<file path="src/rtl/priority_grant_ctrl.sv">
// priority_grant_ctrl: 64-way fixed-priority grant controller with pending tracking and sticky duplicate-request flag
// Ports: clk, rst (async active-high); req/mask [63:0] set/inhibit pending bits;
//   grant_ready accepts the offer; clr_err clears dup_err;
//   grant_valid/grant_idx the offer; pending, any_pending, dup_err status.
module priority_grant_ctrl (
  input  logic        clk,
  input  logic        rst,
  input  logic [63:0] req,
  input  logic [63:0] mask,
  input  logic        grant_ready,
  input  logic        clr_err,
  output logic        grant_valid,
  output logic [5:0]  grant_idx,
  output logic [63:0] pending,
  output logic        any_pending,
  output logic        dup_err
);
  typedef enum logic {IDLE, OFFER} state_t;
  state_t state, state_n;
  logic [63:0] elig, acc_bit, pending_n;
  logic [5:0] low_idx;
  logic acc, dup;
  always_comb begin
    elig = pending & ~mask;
    low_idx = '0;
    for (int i = 63; i >= 0; i--) if (elig[i]) low_idx = 6'(i);
    acc = state == OFFER && grant_ready;
    acc_bit = acc ? 64'd1 << grant_idx : '0;
    // a request landing on the bit being accepted re-arms it rather than counting as a duplicate
    pending_n = (pending & ~acc_bit) | req;
    dup = |(req & pending & ~acc_bit);
    state_n = state == IDLE ? (|elig ? OFFER : IDLE) : (acc ? IDLE : OFFER);
    grant_valid = state == OFFER;
  end
  always_ff @(posedge clk or posedge rst)
    if (rst) begin
      state <= IDLE;
      pending <= '0;
      any_pending <= 1'b0;
      dup_err <= 1'b0;
      grant_idx <= '0;
    end else begin
      state <= state_n;
      pending <= pending_n;
      any_pending <= |pending_n;
      dup_err <= dup | (dup_err & ~clr_err);
      if (state == IDLE && |elig) grant_idx <= low_idx;
    end
endmodule

</file>
<file path="config.mk">
export PLATFORM = ihp-sg13g2
export DESIGN_NAME = priority_grant_ctrl
export DESIGN_NICKNAME = d
export VERILOG_FILES = /design/src/rtl/priority_grant_ctrl.sv
export SDC_FILE = /design/constraint.sdc
export NUM_CORES = 1
export LEC_CHECK = 0
export BUFFER_PORTS_ARGS = -buffer_cell sg13g2_buf_4
export CORE_ASPECT_RATIO = 0.7
export CORE_MARGIN = 24
export CORE_UTILIZATION = 35
export DETAILED_ROUTE_END_ITERATION = 6
export PLACE_DENSITY = 0.57
export SETUP_SLACK_MARGIN = 0.5
export SYNTH_ARGS = -nofsm -noshare
export SYNTH_HDL_FRONTEND = slang
export SYNTH_SLANG_ARGS = --single-unit
</file>
<file path="constraint.sdc">
create_clock -name clk -period 5.35 [get_ports clk]
set_clock_uncertainty 0.1 [all_clocks]
set_input_delay 0.535 -clock clk [delete_from_list [all_inputs] [get_ports clk]]
set_output_delay 0.535 -clock clk [all_outputs]
set_load 0.05 [all_outputs]
</file>
== After elaboration in Yosys (flattened, before gate mapping) ==
Cells that the tools add are included.

* Flip-flop bits (word level): 73
* Bits in latches: 0
* RAM bits: 0
* Memory bits (read-only): 0
* Input port bits: 132
* Logic and storage cells: 90
* Memories kept: 0

* Add/sub/neg operators: 0
* Multipliers: 0
* Divide/modulo/power cells: 0
* Magnitude comparators: 0
* Equality and inequality tests: 0
* Shift operators: 1
* Mux-type cells: 68
* Bitwise operators: 11
* Reduce and logical (&&, ||, !) cells: 5

{| class="wikitable"
|+ Operators with widths
! operator !! number
|-
| $mux 6 || 64
|-
| $and 64x64->64 || 4
|-
| $reduce_or 64->1 || 3
|-
| $not 64->64 || 2
|-
| $mux 64 || 1
|-
| $or 64x64->64 || 1
|-
| $shl 1x6->64 const A || 1
|-
| $mux 1 || 3
|-
| $logic_and 1x1->1 || 2
|-
| $not 1->1 || 2
|-
| $and 1x1->1 || 1
|-
| $or 1x1->1 || 1
|}

== Logic depth before layout (Yosys ltp) ==
Gate-level depths: netlist of run 1.

* Word-level depth: 66
* Gate-level depth with buffers: 9
* Depth with buffers taken out: 7

== Worst setup path after synthesis of run 1 ==
No wires, ideal clock.

* Path kind: input-to-reg
* Start point: input grant_ready
* End point: register any_pending
* Library setup time: 0.134 ns
* Data arrival time: 1.518 ns
* Data required time: 5.116 ns
* Path slack: 3.598 ns
* Cell stages on the path: 8
* Buffers on the path: 1
* Cell sequence: nand3_1 > nor2_2 > buf_8 > nand2_1 > a21o_1 > or4_1 > nor4_2 > nand4_1

* Word-level cells in the longest chain between the ends: 6

{| class="wikitable"
|+ RTL lines
! what !! RTL line !! text
|-
| from (decl) || 10 || <nowiki>input logic grant_ready,</nowiki>
|-
| $logic_and 1x1->1 || 27 || <nowiki>acc = state == OFFER && grant_ready;</nowiki>
|-
| $mux 64 || 28 || <nowiki>acc_bit = acc ? 64'd1 << grant_idx : '0;</nowiki>
|-
| $not 64->64 || 30 || <nowiki>pending_n = (pending & ~acc_bit) | req;</nowiki>
|-
| $and 64x64->64 || 30 ||
|-
| $or 64x64->64 || 30 ||
|-
| named net pending_n[46] || 20 || <nowiki>logic [63:0] elig, acc_bit, pending_n;</nowiki>
|-
| $reduce_or 64->1 || 45 || <nowiki>any_pending <= |pending_n;</nowiki>
|-
| to (signal assigned) || 45 ||
|-
| to (decl) || 15 || <nowiki>output logic any_pending,</nowiki>
|}

The timed path passes the listed nets, and every way through them passes these cells.
A chain may end at the register's enable or synchronous reset.

== Worst setup path in the final report of run 1 ==
* Start point: input grant_ready
* End point: register dup_err

* Word-level cells in the longest chain between the ends: 6

{| class="wikitable"
|+ RTL lines
! what !! RTL line !! text
|-
| $logic_and 1x1->1 || 27 ||
|-
| $mux 64 || 28 ||
|-
| $not 64->64 || 31 || <nowiki>dup = |(req & pending & ~acc_bit);</nowiki>
|-
| $and 64x64->64 || 31 ||
|-
| $reduce_or 64->1 || 31 ||
|-
| $or 1x1->1 || 46 || <nowiki>dup_err <= dup | (dup_err & ~clr_err);</nowiki>
|-
| to (signal assigned) || 46 ||
|-
| to (decl) || 16 || <nowiki>output logic dup_err</nowiki>
|}

Every way passes these cells.

==> results by group, run 1 <==
Yosys
  • Syn Std Cell Area: 9020 um2
  • Warnings, synthesis: 1
  • Synth top cells by count: dfrbpq_1 (73), nor2b_1 (71), inv_1 (53), nand2_1 (50), or2_1 (46)
  • Synth top area share: 39.6%
  • Register area share after synthesis: 39.6%
  • Syn Inst Count: 641
  • Number of synthesized register bits: 73
  • Syn Area/Cell: 14.1 um2
  • Area leader, netlist: dfrbpq_1
  • Synth top area cells: dfrbpq_1 (40%), nor2b_1 (7.1%), or2_1 (4.6%)
  • Synth cell types: 31
  • Top-count cell post-synth: dfrbpq_1
  • Post-synth net total: 773
  • Most common flop cell mapped by yosys: dfrbpq_1

Placement
  • DP HPWL: 31.8 mm
  • Placed instance count: 855
  • Dpl ws: 2.98 ns
  • GPL Wtd Cong: 0.582
  • Cell Area, Placed: 11900 um2
  • IO Port Bufs: 204

Worst setup path
  • Crit Path Max Fanout: 6
  • WP data arrival: 2.16 ns
  • Setup crit end kind: flip-flop
  • Max incr delay on CP: 0.23 ns
  • Origin of the critical flop-to-flop path: grant_idx[5]
  • Worst EP required: 5.40 ns
  • CP Launch Point: grant_ready
  • Worst path slowest cell: buf_1
  • CP Launch Type: primary input
  • Cell Chain, Critical Path: buf_4, nand3b_1, nor2_2, buf_1, buf_1, a21oi_1, a22oi_1, nand4_1, nor4_2, nand4_1
  • Setup Crit Path Kind: primary input to flip-flop

Drt
  • # DRC: 0
  • DR WL/cell: 40.7 um
  • Wire length on Metal3: 19.3 mm
  • Metal4 Routed Length: 1.08 mm
  • First-pass DRT Iterations: 4
  • Mean number of vias per cell: 6.34
  • Highest routed metal layer: Metal5
  • Vias: 5569
  • WL Metal2: 15.4 mm
  • Post-route ant nets: 0
  • Wirelength, routed: 35.8 mm
  • Iteration-0 DRC Markers: 324

Global route
  • Vias in the first global route: 5965
  • Global-route wire length before repair: 49.9 mm
  • Initial antenna violation count: 0
  • Gr usage total: 10.7%
  • Largest net degree at the start of global routing: 17
  • Grt ovf: 0

Timing
  • Max-fanout violation count: 1
  • Slew @ Worst Pin: 0.502 ns
  • Minimum clock period: 2.11 ns
  • RSZ-0062 raised after global routing: no
  • Setup violations, final: 0
  • Relative slew slack: 80.0%
  • TNS Setup: 0 ns
  • Hold slack: 0.257 ns
  • Final Cycle Share: 39.5%
  • Fmax: 0.473 GHz
  • Final hold violation count: 0
  • Count of pins over their slew limit: 0
  • Final worst slack: 3.24 ns

Floorplanning
  • Tap Cells: 0
  • I/O pin cnt: 205
  • Initial Util: 36.7%
  • Row count: 34
  • Die W: 240 um
  • Die Ht: 182 um
  • DIE AREA: 43700 um2
  • Core region area: 24600 um2

Clock tree
  • Clk pin slew, worst setup/hold paths: 0.03 ns
  • Cts repair resizes: 0
  • Cts-stage hold buffer count: 0
  • CTS tree: done
  • CTS sink count: 73
  • Worst-Skew Late Latency: 0.30 ns
  • Bufs on Longest Clock Path: 2
  • H-tree Lvls: 4
  • CTS buffer count: 17
  • Post-CTS Setup Repair Bufs: 0
  • Root Buffer: buf_8

Status
  • Status: finished, violations left
  • Failing checks: fanout limit

Final layout
  • Final net count: 1006
  • Layout area overhead: 40.9%
  • Final cell count without fillers: 879
  • Share of layout cells above drive strength 1: 28.6%
  • Final core occ: 51.6%
  • Antenna Cells: 0
  • Fin area: 12700 um2

Power and ir drop
  • Power, Total: 1.76 mW
  • Worst IR Drop VDD: 7.12 mV
  • Pwr dens: 138 nW/um2
  • Leak Pwr: 834 nW

Worst hold path
  • Worst min path class: flip-flop to flip-flop
  • Hold path startpoint: pending[60]

Run
  • Max-Cap Viols: 0
==> final cells by class <==
cell class / count / area (um2)
Clock buffer: 17 / 749
Clock inverter: 7 / 38.1
Fill cell: 1461 / 11900
Inverter: 53 / 288
Multi-Input combinational cell: 503 / 4940
Sequential cell: 73 / 3580
Timing Repair Buffer: 226 / 3120
==> placed cells by master (no fill, tap or decap), drive strengths merged <==
cell and n:
a21o 22, a21oi 56, a221oi 5, a22oi 20
and2 15, and3 1, and4 6, buf 243
dfrbpq 73, inv 60, nand2 52, nand2b 35
nand3 17, nand3b 4, nand4 15, nor2 40
nor2b 71, nor3 11, nor4 33, o21ai 41
or2 46, or4 13
==> cells by family (layout without fill, tap and decap cells) <==
family	count (synthesis)	count (layout)	share of synthesized area [%]
compound gates	144	144	16.8
buf+inv	65	303	5.61
flops	73	73	39.6
simple gates	359	359	38.0
==> final timing paths <==
kind / endpoint / slack (ns) / depth (start not counted)
max: dup_err / 3.24 / 10
min: pending[60] / 0.26 / 1
max reg2reg: dup_err / 3.30 / 9
min reg2reg: pending[60] / 0.26 / 1
max in group asynchronous: grant_idx[2] / 3.98 / 5
min in group asynchronous: pending[10] / 0.43 / 2
==> power breakdown <==
group	internal (mW)	switching, mW	total [mW]
combinational	0.141	0.235	0.376
sequential	0.709	0.0258	0.735
clock	0.451	0.192	0.643
total	1.30	0.453	1.76
==> sequential cells by signal (all words and copies together) (netlist names) <==
| signal | cells |
|---|---|
| pending | 64 |
| grant_idx | 6 |
| any_pending | 1 |
| dup_err | 1 |
| grant_valid | 1 |
==> critical path, delay by kind of cell <==
kind / cells / cell delay [ns]
and+or+nand+nor: 5 / 0.85
buffers and inverters: 3 / 0.53
AOI/OAI and AO/OA: 2 / 0.24
==> metal layers <==
layer,track usage [%],up-vias
Metal1,-,2766
Metal2,21.9,2649
Metal3,20.9,152
Metal4,0.0794,2
Metal5,0,-
Power figures use the tool's default switching activity.
==> inputs of run 2 (changes only) <==
==> constraint.sdc (replaced) <==
create_clock -name clk -period 2 [get_ports clk]
set_clock_uncertainty 0.1 [all_clocks]
set_input_delay 0.2 -clock clk [delete_from_list [all_inputs] [get_ports clk]]
set_output_delay 0.2 -clock clk [all_outputs]
set_load 0.05 [all_outputs]
==> results by group, run 2 (same netlist as run 1, synthesis figures left out) <==
Status
  • Status: finished, violations left
  • Failing checks: fanout limit

Floorplanning
  • Initial Util: 36.7% (unchanged)
  • Row count: 34 (unchanged)
  • Core region area: 24600 um2 (unchanged)
  • I/O pin cnt: 205 (unchanged)
  • Die Ht: 182 um (unchanged)
  • Die W: 240 um (unchanged)
  • DIE AREA: 43700 um2 (unchanged)
  • Tap Cells: 0 (unchanged)

Drt
  • Wirelength, routed: 39.4 mm (+10%)
  • DR WL/cell: 38.7 um (-4.9%)
  • Post-route ant nets: 0 (unchanged)
  • Iteration-0 DRC Markers: 395 (+22%)
  • WL Metal2: 17.3 mm (+13%)
  • Wire length on Metal3: 20.5 mm (+6.3%)
  • Vias: 6227 (+12%)
  • First-pass DRT Iterations: 5 (+1)
  • Metal4 Routed Length: 1.40 mm (+29%)
  • Mean number of vias per cell: 6.12 (-3.4%)
  • # DRC: 0 (unchanged)

Final layout
  • Layout area overhead: 62.7%
  • Largest Register: pending
  • Antenna Cells: 0 (unchanged)
  • Commonest non-fill, non-tap cell in the layout: buf_4
  • Final net count: 1136 (+13%)
  • Biggest regs: pending x64, grant_idx x6
  • Number of flip-flops in the largest register: 64 (unchanged)
  • Most frequent cells in the layout: buf_4 (211), buf_1 (102), inv_1 (59)
  • FILL cells: 1329 (-9.0%)
  • Share of layout cells above drive strength 1: 39.1% (+11 points)

Timing
  • Final worst slack: 0.230 ns (-3.01 ns)
  • Slew @ Worst Pin: 0.401 ns (-0.101 ns)
  • Setup violations, final: 0 (unchanged)
  • Final Cycle Share: 88.5%
  • Fmax: 0.565 GHz
  • RSZ-0062 raised after global routing: yes
  • Final hold violation count: 0 (unchanged)
  • Count of pins over their slew limit: 0 (unchanged)
  • TNS Setup: 0 ns (unchanged)
  • Relative slew slack: 84.0% (+4.0 points)
  • Max-fanout violation count: 1 (unchanged)
  • Minimum clock period: 1.77 ns

Global route
  • Global-route wire length before repair: 53.9 mm (+7.9%)
  • Initial antenna violation count: 0 (unchanged)
  • Metal4 Use GR: 0.169% (+0.089 points)
  • Gr usage total: 11.5% (+0.79 points)
  • Metal3 Track Usage GR: 22.0% (+1.1 points)
  • Largest net degree at the start of global routing: 17 (unchanged)
  • Vias in the first global route: 6414 (+7.5%)
  • Metal2 usage: 24.1% (+2.1 points)
  • GRT busiest layer: Metal2
  • Grt ovf: 0 (unchanged)

Run
  • Max-Cap Viols: 0 (unchanged)

Worst setup path
  • Setup Crit Path Kind: flip-flop to flip-flop
  • WP data arrival: 1.81 ns (-0.35 ns)
  • Worst EP required: 2.04 ns (-3.36 ns)
  • Setup crit end kind: flip-flop
  • Max incr delay on CP: 0.23 ns (about the same)
  • Worst path slowest cell: or4_1
  • Crit Path Max Fanout: 8 (+2)
  • CP Launch Type: flip-flop
  • Cell Chain, Critical Path: buf_2, nor2_2, and2_1, nand2_1, a21o_1, or4_1, nor4_2, nand4_1

Clock tree
  • CTS buffer count: 17 (unchanged)
  • CTS sink count: 73 (unchanged)
  • Bufs on Longest Clock Path: 2 (unchanged)
  • H-tree Lvls: 4 (unchanged)
  • Worst-Skew Late Latency: 0.30 ns (about the same)
  • CTS tree: done
  • Clk pin slew, worst setup/hold paths: 0.03 ns (about the same)
  • Root Buffer: buf_8

Placement
  • IO Port Bufs: 204 (unchanged)
  • Dpl ws: 0.0154 ns (-2.96 ns)
  • GPL Wtd Cong: 0.593 (+1.8%)
  • DP HPWL: 32.8 mm (+3.0%)

Power and ir drop
  • Worst IR Drop VDD: 11.3 mV (+59%)
  • Leak Pwr: 748 nW (-10%)
  • Pwr dens: 352 nW/um2 (+150%)

Worst hold path
  • Worst min path class: primary input to flip-flop
-- run 2: per-stage QoR --
stage,power [mW],instances,utilization [%],hold WS [ns],cell area (um2)
2_1_floorplan,2.60,641,-,0.174,9060
3_3_place_gp,3.01,881,49.4,0.227,12200
3_5_place_dp,3.02,881,49.4,0.236,12200
4_1_cts,5.02,978,57.1,0.00150,14100
5_1_grt,5.31,1017,59.6,0.00384,14700
6_report,5.16,1017,59.6,0.00792,14700
-- run 2: final timing paths --
check / start / end / slack [ns] / cells past startpoint
setup reg to reg: grant_idx[1] / any_pending / 0.23 / 8
setup / recovery: grant_idx[1] / any_pending / 0.23 / 8
max in group asynchronous: rst / pending[48] / 1.11 / 4
hold / removal: req[16] / pending[16] / 0.008 / 2
min in group asynchronous: rst / pending[31] / 0.10 / 2
hold reg to reg: pending[46] / pending[46] / 0.25 / 1
-- run 2: layer usage --
| layer | vias up | part of all wire (%) |
|---|---|---|
| Metal5 | - | 0.32 |
| Metal4 | 5 | 3.6 |
| Metal3 | 241 | 52 |
| Metal2 | 2951 | 44 |
| Metal1 | 3030 | - |
-- run 2: area by class of cell --
type	instances	area [um2]	share of cell area, %
multi-input combinational	503	5360	36.5
inverter	53	290	1.98
timing repair buffer	356	4540	31.0
clock buffer	25	807	5.50
sequential	73	3640	24.8
clock inverter	7	38.1	0.260
-- run 2: worst max-delay path, delay by kind of cell, from the launching register on --
| kind | cells | cell delay [ns] |
|---|---|---|
| AO/OA/AOI/OAI | 1 | 0.15 |
| buffers and inverters | 1 | 0.11 |
| flip-flops | 1 | 0.22 |
| AND/OR/NAND/NOR | 6 | 1.05 |
-- run 2: repair_timing --
action | in CTS | in global routing
pin swaps | 34 | 58
setup endpoints to repair | 7 | 9
setup buffers | 42 | 38
hold buffers | 23 | 1
hold endpoints to repair | 23 | 1
gates resized for setup | 57 | 61
-- run 2: where the power goes --
part	total (mW)	internal, mW	switching (mW)
registers	2.00	1.91	0.0846
logic	1.34	0.613	0.726
clock network	1.82	1.25	0.569
